===== src/rtl/tpu_uart_pkg.sv =====
// Shared definitions for the TPU UART command controller: opcodes, FSM state
// encodings and payload/response lengths.
package tpu_uart_pkg;

  localparam logic [7:0] OP_WRITE_WEIGHTS = 8'h01;
  localparam logic [7:0] OP_WRITE_ACT     = 8'h02;
  localparam logic [7:0] OP_RUN           = 8'h03;
  localparam logic [7:0] OP_STATUS        = 8'h04;
  localparam logic [7:0] OP_READ_ACC0     = 8'h05;
  localparam logic [7:0] OP_READ_ACC1     = 8'h06;
  localparam logic [7:0] OP_CLEAR_WEIGHTS = 8'h07;

  localparam int unsigned WEIGHT_PAYLOAD_LEN = 4;
  localparam int unsigned ACT_PAYLOAD_LEN    = 2;
  localparam int unsigned STATUS_RESP_LEN    = 2;
  localparam int unsigned ACC_RESP_LEN       = 4;

  typedef enum logic [3:0] {
    ST_IDLE        = 4'd0,
    ST_GET_PAYLOAD = 4'd1,
    ST_EXECUTE     = 4'd2,
    ST_SEND        = 4'd3,
    ST_WAIT_TX     = 4'd4
  } ctrl_state_e;

  typedef enum logic [1:0] {
    RX_IDLE  = 2'd0,
    RX_START = 2'd1,
    RX_DATA  = 2'd2,
    RX_STOP  = 2'd3
  } rx_state_e;

  // Index of the final payload byte for commands that carry a payload.
  function automatic logic [2:0] payload_last(input logic [7:0] op);
    return (op == OP_WRITE_WEIGHTS) ? 3'(WEIGHT_PAYLOAD_LEN - 1) : 3'(ACT_PAYLOAD_LEN - 1);
  endfunction

  // Index of the final response byte for commands that reply.
  function automatic logic [1:0] resp_last(input logic [7:0] op);
    return (op == OP_STATUS) ? 2'(STATUS_RESP_LEN - 1) : 2'(ACC_RESP_LEN - 1);
  endfunction

endpackage


===== src/rtl/uart_phy.sv =====
// 8N1 UART receiver and transmitter sharing one bit-period parameter.
// RX oversamples with a per-bit counter and samples at mid-bit.
module uart_phy
  import tpu_uart_pkg::*;
#(
  parameter int unsigned CLKS_PER_BIT = 868
) (
  input  logic       clk,
  input  logic       rst_n,
  input  logic       i_rx,
  output logic       o_tx,
  input  logic       i_tx_valid,
  input  logic [7:0] i_tx_data,
  output logic       o_tx_ready,
  output logic       o_rx_valid,
  output logic [7:0] o_rx_data
);

  localparam int unsigned CNT_W = $clog2(CLKS_PER_BIT + 1);
  localparam logic [CNT_W-1:0] BIT_LAST  = CNT_W'(CLKS_PER_BIT - 1);
  localparam logic [CNT_W-1:0] HALF_LAST = CNT_W'(CLKS_PER_BIT / 2 - 1);

  logic             r_rx_meta;
  logic             r_rx_sync;
  logic             r_rx_prev;
  rx_state_e        r_rx_state;
  rx_state_e        w_rx_state_next;
  logic [CNT_W-1:0] r_rx_cnt;
  logic [2:0]       r_rx_bit_idx;
  logic [7:0]       r_rx_shift;
  logic             r_rx_valid;
  logic [7:0]       r_rx_data;
  logic             w_rx_fall;
  logic             w_rx_half_tick;
  logic             w_rx_bit_tick;

  // Sync flops reset low, so a falling edge needs the line to be seen high first.
  always_ff @(posedge clk or negedge rst_n) begin
    if (!rst_n) begin
      r_rx_meta <= 1'b0;
      r_rx_sync <= 1'b0;
      r_rx_prev <= 1'b0;
    end else begin
      r_rx_meta <= i_rx;
      r_rx_sync <= r_rx_meta;
      r_rx_prev <= r_rx_sync;
    end
  end

  assign w_rx_fall      = r_rx_prev & ~r_rx_sync;
  assign w_rx_half_tick = (r_rx_cnt == HALF_LAST);
  assign w_rx_bit_tick  = (r_rx_cnt == BIT_LAST);

  always_ff @(posedge clk or negedge rst_n) begin
    if (!rst_n) begin
      r_rx_state <= RX_IDLE;
    end else begin
      r_rx_state <= w_rx_state_next;
    end
  end

  always_comb begin
    w_rx_state_next = r_rx_state;
    unique case (r_rx_state)
      RX_IDLE:  if (w_rx_fall) w_rx_state_next = RX_START;
      RX_START: if (w_rx_half_tick) w_rx_state_next = r_rx_sync ? RX_IDLE : RX_DATA;
      RX_DATA:  if (w_rx_bit_tick && (r_rx_bit_idx == 3'd7)) w_rx_state_next = RX_STOP;
      RX_STOP:  if (w_rx_bit_tick) w_rx_state_next = RX_IDLE;
      default:  w_rx_state_next = RX_IDLE;
    endcase
  end

  always_ff @(posedge clk or negedge rst_n) begin
    if (!rst_n) begin
      r_rx_cnt     <= '0;
      r_rx_bit_idx <= '0;
      r_rx_shift   <= '0;
      r_rx_valid   <= 1'b0;
      r_rx_data    <= '0;
    end else begin
      r_rx_valid <= 1'b0;
      if ((r_rx_state == RX_IDLE) || (r_rx_state != w_rx_state_next) || w_rx_bit_tick) begin
        r_rx_cnt <= '0;
      end else begin
        r_rx_cnt <= r_rx_cnt + 1'b1;
      end
      if (r_rx_state == RX_IDLE) begin
        r_rx_bit_idx <= '0;
      end
      if ((r_rx_state == RX_DATA) && w_rx_bit_tick) begin
        r_rx_shift   <= {r_rx_sync, r_rx_shift[7:1]};
        r_rx_bit_idx <= r_rx_bit_idx + 3'd1;
      end
      if ((r_rx_state == RX_STOP) && w_rx_bit_tick && r_rx_sync) begin
        r_rx_valid <= 1'b1;
        r_rx_data  <= r_rx_shift;
      end
    end
  end

  assign o_rx_valid = r_rx_valid;
  assign o_rx_data  = r_rx_data;

  logic             r_tx_busy;
  logic             r_tx_line;
  logic [8:0]       r_tx_shift;
  logic [3:0]       r_tx_bit_idx;
  logic [CNT_W-1:0] r_tx_cnt;

  // Slot 0 is the start bit, slots 1..8 data, slot 9 the stop bit.
  always_ff @(posedge clk or negedge rst_n) begin
    if (!rst_n) begin
      r_tx_busy    <= 1'b0;
      r_tx_line    <= 1'b1;
      r_tx_shift   <= '0;
      r_tx_bit_idx <= '0;
      r_tx_cnt     <= '0;
    end else if (!r_tx_busy) begin
      if (i_tx_valid) begin
        r_tx_busy    <= 1'b1;
        r_tx_line    <= 1'b0;
        r_tx_shift   <= {1'b1, i_tx_data};
        r_tx_bit_idx <= '0;
        r_tx_cnt     <= '0;
      end
    end else if (r_tx_cnt == BIT_LAST) begin
      r_tx_cnt <= '0;
      if (r_tx_bit_idx == 4'd9) begin
        r_tx_busy <= 1'b0;
      end else begin
        r_tx_line    <= r_tx_shift[0];
        r_tx_shift   <= {1'b1, r_tx_shift[8:1]};
        r_tx_bit_idx <= r_tx_bit_idx + 4'd1;
      end
    end else begin
      r_tx_cnt <= r_tx_cnt + 1'b1;
    end
  end

  assign o_tx       = r_tx_line;
  assign o_tx_ready = ~r_tx_busy;

endmodule


===== src/rtl/tpu_uart_controller.sv =====
// UART command front end for the TPU: decodes opcodes, loads weights and
// activations, starts the MLP and returns status/accumulators. Debug mirrors: UART_CTRL_DEBUG_EN.
module tpu_uart_controller
  import tpu_uart_pkg::*;
#(
  parameter int unsigned CLOCK_FREQ = 100_000_000,
  parameter int unsigned BAUD_RATE  = 115200
) (
  input  logic               clk,
  input  logic               rst,
  input  logic               uart_rx,
  output logic               uart_tx,
  output logic               wf_push_col0,
  output logic               wf_push_col1,
  output logic [7:0]         wf_data_in,
  output logic               wf_reset,
  output logic               init_act_valid,
  output logic [15:0]        init_act_data,
  output logic               start_mlp,
  output logic               weights_ready,
  input  logic [3:0]         mlp_state,
  input  logic [4:0]         mlp_cycle_cnt,
  input  logic signed [31:0] mlp_acc0,
  input  logic signed [31:0] mlp_acc1,
  output logic [3:0]         dbg_state,
  output logic [7:0]         dbg_cmd_reg,
  output logic [2:0]         dbg_byte_count,
  output logic [1:0]         dbg_resp_byte_idx,
  output logic               dbg_tx_valid,
  output logic               dbg_tx_ready,
  output logic               dbg_rx_valid,
  output logic [7:0]         dbg_rx_data,
  output logic               dbg_weights_ready,
  output logic               dbg_start_mlp
);

  localparam int unsigned CLKS_PER_BIT = CLOCK_FREQ / BAUD_RATE;

  logic        w_rx_valid;
  logic [7:0]  w_rx_data;
  logic        w_tx_valid;
  logic [7:0]  w_tx_data;
  logic        w_tx_ready;
  logic        w_start_mlp;
  logic        w_wf_reset;

  ctrl_state_e r_state;
  ctrl_state_e w_state_next;
  logic [7:0]  r_cmd_reg;
  logic [2:0]  r_byte_count;
  logic [1:0]  r_resp_byte_idx;
  logic [31:0] r_resp_word;
  logic [7:0]  r_act_lo;
  logic [7:0]  r_wf_data;
  logic        r_push_col0;
  logic        r_push_col1;
  logic        r_act_valid;
  logic [15:0] r_act_data;
  logic        r_weights_ready;

  uart_phy #(
    .CLKS_PER_BIT(CLKS_PER_BIT)
  ) u_phy (
    .clk        (clk),
    .rst_n      (rst),
    .i_rx       (uart_rx),
    .o_tx       (uart_tx),
    .i_tx_valid (w_tx_valid),
    .i_tx_data  (w_tx_data),
    .o_tx_ready (w_tx_ready),
    .o_rx_valid (w_rx_valid),
    .o_rx_data  (w_rx_data)
  );

  always_ff @(posedge clk or negedge rst) begin
    if (!rst) begin
      r_state <= ST_IDLE;
    end else begin
      r_state <= w_state_next;
    end
  end

  always_comb begin
    w_state_next = r_state;
    w_tx_valid   = 1'b0;
    w_start_mlp  = 1'b0;
    w_wf_reset   = 1'b0;
    unique case (r_resp_byte_idx)
      2'd0:    w_tx_data = r_resp_word[7:0];
      2'd1:    w_tx_data = r_resp_word[15:8];
      2'd2:    w_tx_data = r_resp_word[23:16];
      default: w_tx_data = r_resp_word[31:24];
    endcase
    unique case (r_state)
      ST_IDLE: begin
        if (w_rx_valid) begin
          case (w_rx_data)
            OP_WRITE_WEIGHTS, OP_WRITE_ACT:          w_state_next = ST_GET_PAYLOAD;
            OP_RUN, OP_CLEAR_WEIGHTS:                w_state_next = ST_EXECUTE;
            OP_STATUS, OP_READ_ACC0, OP_READ_ACC1:   w_state_next = ST_SEND;
            default:                                 w_state_next = ST_IDLE;
          endcase
        end
      end
      ST_GET_PAYLOAD: begin
        if (w_rx_valid && (r_byte_count == payload_last(r_cmd_reg))) begin
          w_state_next = ST_IDLE;
        end
      end
      ST_EXECUTE: begin
        w_start_mlp  = (r_cmd_reg == OP_RUN);
        w_wf_reset   = (r_cmd_reg == OP_CLEAR_WEIGHTS);
        w_state_next = ST_IDLE;
      end
      ST_SEND: begin
        w_tx_valid = 1'b1;
        if (w_tx_ready) w_state_next = ST_WAIT_TX;
      end
      ST_WAIT_TX: begin
        if (w_tx_ready) begin
          w_state_next = (r_resp_byte_idx == resp_last(r_cmd_reg)) ? ST_IDLE : ST_SEND;
        end
      end
      default: w_state_next = ST_IDLE;
    endcase
  end

  always_ff @(posedge clk or negedge rst) begin
    if (!rst) begin
      r_cmd_reg       <= '0;
      r_byte_count    <= '0;
      r_resp_byte_idx <= '0;
      r_resp_word     <= '0;
      r_act_lo        <= '0;
      r_wf_data       <= '0;
      r_push_col0     <= 1'b0;
      r_push_col1     <= 1'b0;
      r_act_valid     <= 1'b0;
      r_act_data      <= '0;
      r_weights_ready <= 1'b0;
    end else begin
      r_push_col0 <= 1'b0;
      r_push_col1 <= 1'b0;
      r_act_valid <= 1'b0;
      unique case (r_state)
        ST_IDLE: begin
          if (w_rx_valid) begin
            r_cmd_reg       <= w_rx_data;
            r_byte_count    <= '0;
            r_resp_byte_idx <= '0;
            // Response value is frozen here so a moving accumulator cannot tear.
            case (w_rx_data)
              OP_STATUS:    r_resp_word <= {16'h0000, 3'b000, mlp_cycle_cnt, 4'h0, mlp_state};
              OP_READ_ACC0: r_resp_word <= mlp_acc0;
              OP_READ_ACC1: r_resp_word <= mlp_acc1;
              default:      r_resp_word <= r_resp_word;
            endcase
          end
        end
        ST_GET_PAYLOAD: begin
          if (w_rx_valid) begin
            r_byte_count <= r_byte_count + 3'd1;
            if (r_cmd_reg == OP_WRITE_WEIGHTS) begin
              r_wf_data   <= w_rx_data;
              r_push_col0 <= (r_byte_count < 3'd2);
              r_push_col1 <= (r_byte_count >= 3'd2);
              if (r_byte_count == payload_last(r_cmd_reg)) r_weights_ready <= 1'b1;
            end else if (r_byte_count == 3'd0) begin
              r_act_lo <= w_rx_data;
            end else begin
              r_act_data  <= {w_rx_data, r_act_lo};
              r_act_valid <= 1'b1;
            end
          end
        end
        ST_EXECUTE: begin
          if (r_cmd_reg == OP_CLEAR_WEIGHTS) r_weights_ready <= 1'b0;
        end
        ST_WAIT_TX: begin
          if (w_tx_ready && (r_resp_byte_idx != resp_last(r_cmd_reg))) begin
            r_resp_byte_idx <= r_resp_byte_idx + 2'd1;
          end
        end
        default: ;
      endcase
    end
  end

  assign wf_push_col0   = r_push_col0;
  assign wf_push_col1   = r_push_col1;
  assign wf_data_in     = r_wf_data;
  assign wf_reset       = w_wf_reset;
  assign init_act_valid = r_act_valid;
  assign init_act_data  = r_act_data;
  assign start_mlp      = w_start_mlp;
  assign weights_ready  = r_weights_ready;

`ifdef UART_CTRL_DEBUG_EN
  assign dbg_state         = r_state;
  assign dbg_cmd_reg       = r_cmd_reg;
  assign dbg_byte_count    = r_byte_count;
  assign dbg_resp_byte_idx = r_resp_byte_idx;
  assign dbg_tx_valid      = w_tx_valid;
  assign dbg_tx_ready      = w_tx_ready;
  assign dbg_rx_valid      = w_rx_valid;
  assign dbg_rx_data       = w_rx_data;
  assign dbg_weights_ready = r_weights_ready;
  assign dbg_start_mlp     = w_start_mlp;
`else
  assign dbg_state         = '0;
  assign dbg_cmd_reg       = '0;
  assign dbg_byte_count    = '0;
  assign dbg_resp_byte_idx = '0;
  assign dbg_tx_valid      = 1'b0;
  assign dbg_tx_ready      = 1'b0;
  assign dbg_rx_valid      = 1'b0;
  assign dbg_rx_data       = '0;
  assign dbg_weights_ready = 1'b0;
  assign dbg_start_mlp     = 1'b0;
`endif

endmodule


===== config.mk =====
export PLATFORM = ihp-sg13g2
export DESIGN_NAME = tpu_uart_controller
export DESIGN_NICKNAME = d
export VERILOG_FILES = /design/src/rtl/tpu_uart_pkg.sv /design/src/rtl/uart_phy.sv /design/src/rtl/tpu_uart_controller.sv
export SDC_FILE = /design/constraint.sdc
export NUM_CORES = 1
export LEC_CHECK = 0
export BUFFER_PORTS_ARGS = -buffer_cell sg13g2_buf_2
export CORE_ASPECT_RATIO = 0.8
export CORE_UTILIZATION = 48
export CTS_BUF_LIST = sg13g2_buf_16
export DETAILED_ROUTE_END_ITERATION = 10
export HOLD_SLACK_MARGIN = 0.12
export PLACE_DENSITY = 0.82
export SETUP_SLACK_MARGIN = 0.3
export SLEW_MARGIN = 0
export SYNTH_ARGS = -nofsm -noshare
export SYNTH_HDL_FRONTEND = slang
export SYNTH_SLANG_ARGS = --single-unit

===== constraint.sdc =====
create_clock -name clk -period 3.1 [get_ports clk]
set_clock_uncertainty 0.1 [all_clocks]
set_input_delay 0.31 -clock clk [delete_from_list [all_inputs] [get_ports clk]]
set_output_delay 0.31 -clock clk [all_outputs]
set_load 0.005 [all_outputs]

==> impl_metrics.py, run 1 <==
metrics = {
    "status": {
        "run_status": "finished with violations",
        "violations": "max-fanout violations",
    },
    "die": {
        "initial_core_util": 0.4906,
        "die_width_um": 218.0,
        "dieArea_um2": 39530,
        "core_um2": 26200,
        "io_pins": 137,
        "chipHeight_um": 181.4,
        "tap_cells": 0,
        "row_count": 38,
    },
    "yosys": {
        "synthCells": 673,
        "synthTopCellsByArea": "dfrbpq_1 55%, mux2_1 8.9%, o21ai_1 4.1%, nand2_1 3.7%, buf_1 2.8%",
        "yosysWarnings": 1,
        "synth_ff_type": "dfrbpq_1",
        "yosys.area.top_type": "dfrbpq_1",
        "ys_ff_latch": 144,
        "ys_types": 33,
        "seq_area_frac_synth": 0.5489,
        "post-synth-top-area-fraction": 0.5489,
        "synth.cell_area_um2": 12850,
        "avgSynthCellArea_um2": 19.10,
    },
    "worst_setup_path": {
        "cpPeakStageDelay_ps": 300,
        "cp_common_cell": "buf_1",
        "worst_path_max_delay_cell": "nor4_1",
        "start_kind": "flip-flop",
        "path_cells": "nor4_1, nand3b_1, or3_1, buf_1, buf_1, buf_1, buf_1, o21ai_1",
        "critPathLaunch": "u_phy.o_rx_data[4]",
        "crit_required_ps": 3150,
        "worstPathArrival_ps": 2130,
        "worstPathMaxFanout": 8,
        "r2r_start": "u_phy.o_rx_data[4]",
        "endpoint_kind": "flip-flop",
        "path_class": "flip-flop to flip-flop",
    },
    "sta": {
        "fanout_violations": 1,
        "rsz0062_at_grt": "false",
        "hold_slack_ps": 144.5,
        "max_freq_mhz": 481.4,
        "setup-tns-final_ps": 0,
        "min_period_over_period": 0.6700,
        "setup_viol": 0,
        "max_slew_margin": 0.6249,
        "hold_violations": 0,
        "maxSlewViolCount": 0,
        "min_period_ps": 2077,
        "tightestPinTransition_ps": 940.6,
    },
    "grt": {
        "grt_pass1_wl_um": 38520,
        "antenna_found_initial": 0,
        "grt_util_all_layers": 0.08300,
        "gr-total-overflow": 0,
        "grt_max_degree": 17,
        "first_global_vias": 5645,
    },
    "hold_path": {
        "hold_class": "input pin to flip-flop",
        "hold_start": "mlp_acc1[28]",
    },
    "route": {
        "dr_wl_metal4_um": 663,
        "wl_metal3_um": 11480,
        "drt_pass1_iterations": 4,
        "drtIter0Drc": 358,
        "final_antenna_net_count": 0,
        "avgRoutedWirePerCell_um": 28.66,
        "num_vias": 5335,
        "wl_um": 24480,
        "wl_metal2_um": 12330,
        "post_drt_via_cell_ratio": 6.247,
        "drc_errors": 0,
    },
    "power_and_ir_drop": {
        "p_leak_uw": 0.7880,
        "peakVddDrop_mv": 10.47,
        "power_per_cell_area_nw_per_um2": 360.9,
    },
    "cts": {
        "clk_pin_slew_worst_paths_ps": 20,
        "clk_latency_ps": 280,
        "htreeDepth": 5,
        "clkSinkCount": 144,
        "cts_buffers": 49,
        "cts_max_path_buffers": 3,
        "postCtsSetupBuffers": 0,
        "cts_tree": "done",
        "cts-root-buf": "buf_16",
    },
    "finish": {
        "antenna_cells": 0,
        "fin_nets": 916,
        "fin_cells": 854,
        "largest_reg_flops": 32,
        "areaGrowthSynthToFinish_pct": 24.55,
        "layout-drive-gt1-share": 0.1874,
        "largest-register": "r_resp_word",
    },
    "place": {
        "hpwlAfterDp_um": 17360,
        "dpl.cell_count": 787,
        "place.gp.congestion": 0.5998,
        "port_buffers": 106,
    },
    "run": {
        "maxCapViolCount": 0,
    },
}
timing repair:
item,in CTS,in global routing
endpoints found under the setup margin,0,0
gates resized for setup,0,0
hold buffers,2,0
hold endpoints to repair,2,0
cells by family after synthesis:
kind of cell | count (synthesis) | share of synthesized area
and+or+nand+nor | 212 | 0.1494
DFF | 144 | 0.5489
AOI/OAI and AO/OA | 123 | 0.09901
buffers and inverters | 108 | 0.07369
muxes | 71 | 0.1127
xor gates and xnor gates | 14 | 0.01581
other | 1 | 0.0005647
final timing paths:
kind | endpoint | slack (ps) | depth (start not counted)
max reg2reg | r_resp_word[21] | 1020 | 8
min reg2reg | u_phy.r_rx_prev | 170 | 0
min in group asynchronous | r_resp_word[5] | 150 | 1
max | r_resp_word[21] | 1020 | 8
max in group asynchronous | init_act_data[14] | 1830 | 5
min | r_resp_word[28] | 140 | 3
worst max-delay path, delay by kind of cell (launching register included):
kind | cells | cell delay [ps]
buffers and inverters | 4 | 610
AOI/OAI and AO/OA | 1 | 120
and+or+nand+nor | 3 | 880
DFF | 1 | 240
cell type report:
type | instances | area (µm²)
Clock inverter | 16 | 87.09
Timing Repair Buffer | 170 | 1444
Fill cell | 1191 | 10190
Tie cell | 30 | 217.7
Sequential cell | 144 | 7054
Multi-Input combinational cell | 420 | 4844
Inverter | 25 | 137.9
Clock buffer | 49 | 2223
synth_stat cells (5+ instances only):
cell type    n
a21o_1      11
a21oi_1     11
a221oi_1    11
a22oi_1     32
and2_1      23
and4_1       6
buf_1       49
buf_2       14
buf_4       16
dfrbpq_1   144
inv_1       24
mux2_1      63
mux4_1       8
nand2_1     66
nand2b_1    11
nand3_1     25
nand3b_1     7
nand4_1      7
nor2_1      25
nor2b_1     10
nor3_1      11
nor4_1       5
o21ai_1     58
or2_1        5
xnor2_1      7
xor2_1       7
per-stage QoR:
step                total power, µW  setup slack, ps  instance area [µm²]  utilization
CTS                            5791             1088                16010       0.6110
global route                   5907            891.2                16010       0.6110
floorplan                      2618             1781                13060            -
finish                         5777             1023                16010       0.6110
global placement               2675             1169                13670       0.5216
detailed placement             2682             1113                13670       0.5216
cells in the final DEF, fill, tap and decap left out:
master         count
buf_1             62
a21o_1            11
inv_1             40
nand2b_1          11
xnor2_1            7
xor2_1             7
nand2_1           66
or4_1              3
mux4_1             8
tielo             30
buf_2            106
nor4_1             5
nor4_2             4
mux2_1            63
or3_1              1
nand3_1           25
or2_1              5
buf_16            49
nand4_1            7
nor2_1            25
a221oi_1          11
dfrbpq_1         144
a21oi_1           11
a22oi_1           32
o21ai_1           58
nand3b_1           7
and2_1            23
dlygate4sd3_1      2
nor2b_1           10
inv_2              1
nor3_1            11
and3_1             3
and4_1             6
per-layer routing:
metal / part of all wire / vias up / track usage
Metal5: 0 / - / 0
Metal4: 0.027 / 0 / 0.001674
Metal3: 0.47 / 113 / 0.1349
Metal2: 0.50 / 2443 / 0.2028
Metal1: - / 2779 / -
report_power, final:
group | switching [µW] | internal (µW) | total (µW)
combinational | 70.1 | 59.6 | 130
sequential | 33.3 | 2510 | 2550
clock | 799 | 2300 | 3100
No activity file was read; power rests on OpenSTA's default activity.
==> run 2: changes to the inputs <==
clock period = 2.1 ns   (was 3.1 ns; I/O delays follow)
==> run 2 against run 1 <==
The run still ends with max-fanout violations unresolved. Critical path depth stayed put. Core utilization is 5.0 points higher. Register-to-register slack worse by 610 ps. Largest cell class unchanged.
==> impl_metrics.py, run 2 (synthesis gave the netlist of run 1 again) <==
metrics = {
    "status": {
        "run_status": "finished with violations",
        "violations": "max-fanout violations",
    },
    "route": {
        "avgRoutedWirePerCell_um": 30.27,
        "drc_errors": 0,
        "dr_wl_metal4_um": 1450,
        "num_vias": 5905,
        "wl_metal2_um": 14780,
        "post_drt_via_cell_ratio": 6.289,
        "drtIter0Drc": 420,
        "wl_metal3_um": 12150,
        "final_antenna_net_count": 0,
        "drt_pass1_iterations": 4,
        "wl_um": 28420,
    },
    "grt": {
        "first_global_vias": 6161,
        "gr-total-overflow": 0,
        "grt_max_degree": 17,
        "grt_util_all_layers": 0.09536,
        "antenna_found_initial": 0,
        "grt_pass1_wl_um": 43860,
    },
    "die": {
        "dieArea_um2": 39530,
        "io_pins": 137,
        "die_width_um": 218.0,
        "core_um2": 26200,
        "initial_core_util": 0.4906,
        "tap_cells": 0,
        "chipHeight_um": 181.4,
        "row_count": 38,
    },
    "cts": {
        "cts-root-buf": "buf_16",
        "clkSinkCount": 144,
        "cts_max_path_buffers": 3,
        "cts_tree": "done",
        "htreeDepth": 5,
        "cts_buffers": 49,
        "clk_latency_ps": 280,
        "clk_pin_slew_worst_paths_ps": 20,
    },
    "finish": {
        "layout-drive-gt1-share": 0.1810,
        "areaGrowthSynthToFinish_pct": 34.71,
        "layout_common_cells": "144 x dfrbpq_1, 108 x buf_2, 73 x buf_1",
        "fin_nets": 1001,
        "fin_cells": 939,
        "mostFrequentLayoutCell": "dfrbpq_1",
        "largest-register": "r_resp_word",
        "largest_reg_flops": 32,
        "antenna_cells": 0,
    },
    "power_and_ir_drop": {
        "p_leak_uw": 0.7366,
        "total_power_uw": 8599,
        "power_per_cell_area_nw_per_um2": 496.6,
        "peakVddDrop_mv": 5.454,
    },
    "hold_path": {
        "hold_class": "input pin to flip-flop",
    },
    "worst_setup_path": {
        "path_cells": "nor4_2, nand3b_1, buf_4, nor2b_2, buf_1, a22oi_1, dlygate4sd3_1, o21ai_1",
        "cp.buffers_inverters": 3,
        "start_kind": "flip-flop",
        "endpoint_kind": "flip-flop",
        "crit_required_ps": 2150,
        "worstPathMaxFanout": 6,
        "critical_path.top_delay_family": "buffers and inverters",
        "worst_path_max_delay_cell": "dlygate4sd3_1",
        "worstPathArrival_ps": 1740,
        "path_class": "flip-flop to flip-flop",
        "cpPeakStageDelay_ps": 400,
    },
    "sta": {
        "fanout_violations": 1,
        "max_freq_mhz": 591.5,
        "rsz0062_at_grt": "false",
        "min_period_over_period": 0.8050,
        "setup_viol": 0,
        "maxSlewViolCount": 0,
        "min_period_ps": 1690,
        "hold_violations": 0,
        "tightestPinTransition_ps": 422.7,
        "hold_slack_ps": 161.1,
        "setup-tns-final_ps": 0,
        "max_slew_margin": 0.8314,
    },
    "place": {
        "hpwlAfterDp_um": 17920,
        "port_buffers": 106,
        "place.gp.congestion": 0.6008,
        "dpl.cell_count": 798,
    },
    "run": {
        "maxCapViolCount": 0,
    },
}
run 2: cell type report:
class                   instances  area (µm²)
fillers                      1081        8885
flip-flops and latches        144        7054
multi-input cells             420        4866
repair buffers                255        2729
clock buffers                  49        2223
tie cells                      30       217.7
inverters                      25       137.9
clock inverters                16       87.09
run 2: repair_timing:
| action | in CTS | in global routing |
|---|---|---|
| endpoints found under the hold margin | 37 | 0 |
| setup buffers | 1 | 5 |
| endpoints found under the setup margin | 20 | 13 |
| resized for setup | 2 | 2 |
| hold buffers | 70 | 0 |
| pin swaps | 1 | 0 |
run 2: routing by layer:
layer | vias to the layer above | part of all wire | global-route usage
Metal1 | 2949 | - | -
Metal2 | 2746 | 0.52 | 0.2403
Metal3 | 207 | 0.43 | 0.1452
Metal4 | 3 | 0.051 | 0.007366
Metal5 | - | 0.0011 | 0
run 2: worst paths after layout:
kind | cells past startpoint | slack, ps | startpoint | to
worst max-delay path | 8 | 410 | u_phy.o_rx_data[4] | r_resp_word[18]
worst min-delay path | 4 | 160 | mlp_acc1[2] | r_resp_word[2]
worst max register to register | 8 | 410 | u_phy.o_rx_data[4] | r_resp_word[18]
worst min register to register | 0 | 160 | u_phy.r_rx_sync | u_phy.r_rx_prev
max in group asynchronous | 5 | 740 | rst | wf_data_in[4]
min in group asynchronous | 2 | 460 | rst | r_resp_word[23]
run 2: through the flow:
stage | instance area [µm²] | util | setup slack (ps)
floorplan | 13060 | - | 781.2
global placement | 13790 | 0.5263 | 306.5
detailed placement | 13790 | 0.5263 | 227.5
CTS | 17260 | 0.6589 | 337.1
global route | 17310 | 0.6609 | 278.8
finish | 17310 | 0.6609 | 409.5
run 2: worst reg2reg max path, delay by kind of cell, from the launching register on:
| family | cells | stage delay, ps |
|---|---|---|
| AO/OA/AOI/OAI | 2 | 160 |
| buffers and inverters | 3 | 630 |
| flip-flops | 1 | 220 |
| AND/OR/NAND/NOR | 3 | 450 |
run 2: where the power goes:
part	switching [µW]	total, µW	internal, µW
Clock	1160	4560	3400
Sequential	54.0	3760	3710
Combinational	124	277	154
Total	1340	8600	7260
==> run 3: changes to the inputs <==
PLACE_DENSITY = 0.84   (was 0.82)
clock period = 1.5 ns   (was 2.1 ns; I/O delays follow)
==> run 3 against run 2 <==
The run ends with max-fanout violations, negative setup slack unresolved. Cell count rose by 10%. Sequential power up 40%. Die area is the same. Worst hold slack got worse by 27 ps. Routed wire length grew 26%. Via count grew 18%. Largest power group unchanged. Setup slack worse by 420 ps. Register-to-register slack got worse by 420 ps. Combinational power up 74%. Design area is 9.9% higher.
==> impl_metrics.py, run 3 (synthesis gave the netlist of run 1 again) <==
metrics = {
    "finish": {
        "layout-drive-gt1-share": 0.2911,
        "areaGrowthSynthToFinish_pct": 48.04,
        "fin_nets": 1096,
        "finish.utilization": 0.7262,
        "largest_reg_flops": 32,
        "seq_area_um2": 7096,
        "fillers": 948,
        "layout_common_cells": "135 x buf_2, 121 x dfrbpq_1, 106 x buf_1",
        "multi_input_area_um2": 5066,
        "largest-register": "r_resp_word",
        "antenna_cells": 0,
        "finalInstanceArea_um2": 19030,
        "mostFrequentLayoutCell": "buf_2",
    },
    "status": {
        "violations": "max-fanout violations, negative setup slack",
        "run_status": "finished with violations",
    },
    "worst_setup_path": {
        "worstPathArrival_ps": 1570,
        "rr_endpoint": "r_state[0]",
        "cpPeakStageDelay_ps": 230,
        "ff2ff_path_depth": 8,
        "r2r_start": "r_cmd_reg[7]",
        "worstPathMaxFanout": 3,
        "path_cells": "or2_1, buf_2, nor4_2, buf_2, mux2_1, a221oi_1, buf_1, a21oi_2",
        "start_kind": "flip-flop",
        "path_class": "flip-flop to flip-flop",
        "endpoint_kind": "flip-flop",
        "critical_path.top_delay_family": "buffers and inverters",
        "crit_required_ps": 1560,
        "cp.buffers_inverters": 3,
        "reg2reg_setup_slack_ps": -7,
        "worst_path_max_delay_cell": "a221oi_1",
        "cp_common_cell": "buf_2",
    },
    "route": {
        "final_antenna_net_count": 0,
        "drt_pass1_iterations": 4,
        "drtIter0Drc": 625,
        "drc_errors": 0,
        "avgRoutedWirePerCell_um": 34.58,
        "wl_um": 35760,
        "num_vias": 6952,
        "post_drt_via_cell_ratio": 6.723,
    },
    "place": {
        "hpwlAfterDp_um": 17520,
        "placed_cell_area_um2": 13970,
        "place.gp.congestion": 0.5939,
        "port_buffers": 106,
    },
    "grt": {
        "gr-total-overflow": 0,
        "first_global_vias": 6558,
        "antenna_found_initial": 0,
        "grt_pass1_wl_um": 49010,
        "grt_util_all_layers": 0.1075,
        "grt_max_degree": 17,
    },
    "sta": {
        "setup-tns-final_ps": -6.591,
        "fin_ws_ps": -6.591,
        "min_period_over_period": 1.004,
        "maxSlewViolCount": 0,
        "hold_violations": 0,
        "rsz0062_at_grt": "true",
        "max_freq_mhz": 663.8,
        "setup_viol": 1,
        "min_period_ps": 1507,
        "max_slew_margin": 0.8952,
        "fanout_violations": 1,
        "tightestPinTransition_ps": 262.8,
    },
    "hold_path": {
        "hold_class": "input pin to asynchronous set/reset pin",
    },
    "die": {
        "io_pins": 137,
        "chipHeight_um": 181.4,
        "row_count": 38,
        "die_width_um": 218.0,
        "initial_core_util": 0.4906,
        "tap_cells": 0,
        "core_um2": 26200,
        "dieArea_um2": 39530,
    },
    "power_and_ir_drop": {
        "total_power_uw": 12230,
        "power_per_cell_area_nw_per_um2": 642.6,
        "peakVddDrop_mv": 9.625,
        "p_leak_uw": 0.6766,
    },
    "cts": {
        "cts_buffers": 49,
        "cts_tree": "done",
        "htreeDepth": 5,
        "cts_max_path_buffers": 3,
        "clkSinkCount": 144,
        "cts-root-buf": "buf_16",
        "clk_latency_ps": 290,
        "clk_pin_slew_worst_paths_ps": 20,
    },
    "run": {
        "maxCapViolCount": 0,
    },
}
run 3: cell types whose count changed in the layout (fill, tap and decap cells not counted), sizes merged:
cell	change
buf	+90
dlygate4sd3	+5
run 3: per-layer routing:
layer | routed length (µm) | global-route usage | vias up
Metal4 | 3775 | 0.01886 | 11
Metal2 | 18740 | 0.2788 | 3318
Metal3 | 13180 | 0.1495 | 482
Metal5 | 68 | 0 | -
Metal1 | - | - | 3141
run 3: how the worst max path moves through the flow:
| stage | from | end | slack, ps | cells past startpoint |
|---|---|---|---|---|
| final | r_cmd_reg[7] | r_state[0] | -7 | 8 |
| after global placement | u_phy.o_rx_data[7] | r_resp_word[28] | 80 | 7 |
| after global routing | u_phy.o_rx_data[7] | r_resp_word[15] | -70 | 7 |
| after floorplan | r_cmd_reg[6] | r_state[1] | 190 | 5 |
| after CTS | r_cmd_reg[5] | weights_ready | 120 | 9 |
| after detailed placement | u_phy.o_rx_data[7] | r_resp_word[15] | 10 | 6 |
run 3: area by class of cell:
type	instances	share of cell area
Sequential cell	144	0.3729
Multi-Input combinational cell	420	0.2662
Timing Repair Buffer	350	0.2199
Clock buffer	49	0.1168
Tie cell	30	0.01144
Inverter	25	0.008105
Clock inverter	16	0.004577
run 3: worst reg2reg max path, stage by stage, from the launching register on:
cell and delay, ps:
dfrbpq_2 190, or2_1 130, buf_2 90, nor4_2 140, buf_2 120, mux2_1 160, a221oi_1 230, buf_1 150
a21oi_2 70
run 3: where the power goes:
group,switching [µW],internal [µW]
clock network,1710,4760
logic,213,269
registers,67.4,5210
run 3: metrics by stage:
step           std cells  worst slack [ps]  hold slack (ps)
4_1_cts              986             121.7            137.1
6_report            1034            -6.591            134.0
2_1_floorplan        702             192.9            82.23
3_5_place_dp         811             12.35            96.80
3_3_place_gp         811             76.60            86.04
5_1_grt             1034            -72.69            139.1
run 3: timing repair:
action | in CTS | in global routing
setup endpoints to repair | 124 | 134
gates cloned | 0 | 0
hold buffers | 75 | 0
resized for setup | 97 | 60
hold endpoints to repair | 34 | 0
pin swaps | 48 | 44
setup buffers | 35 | 48
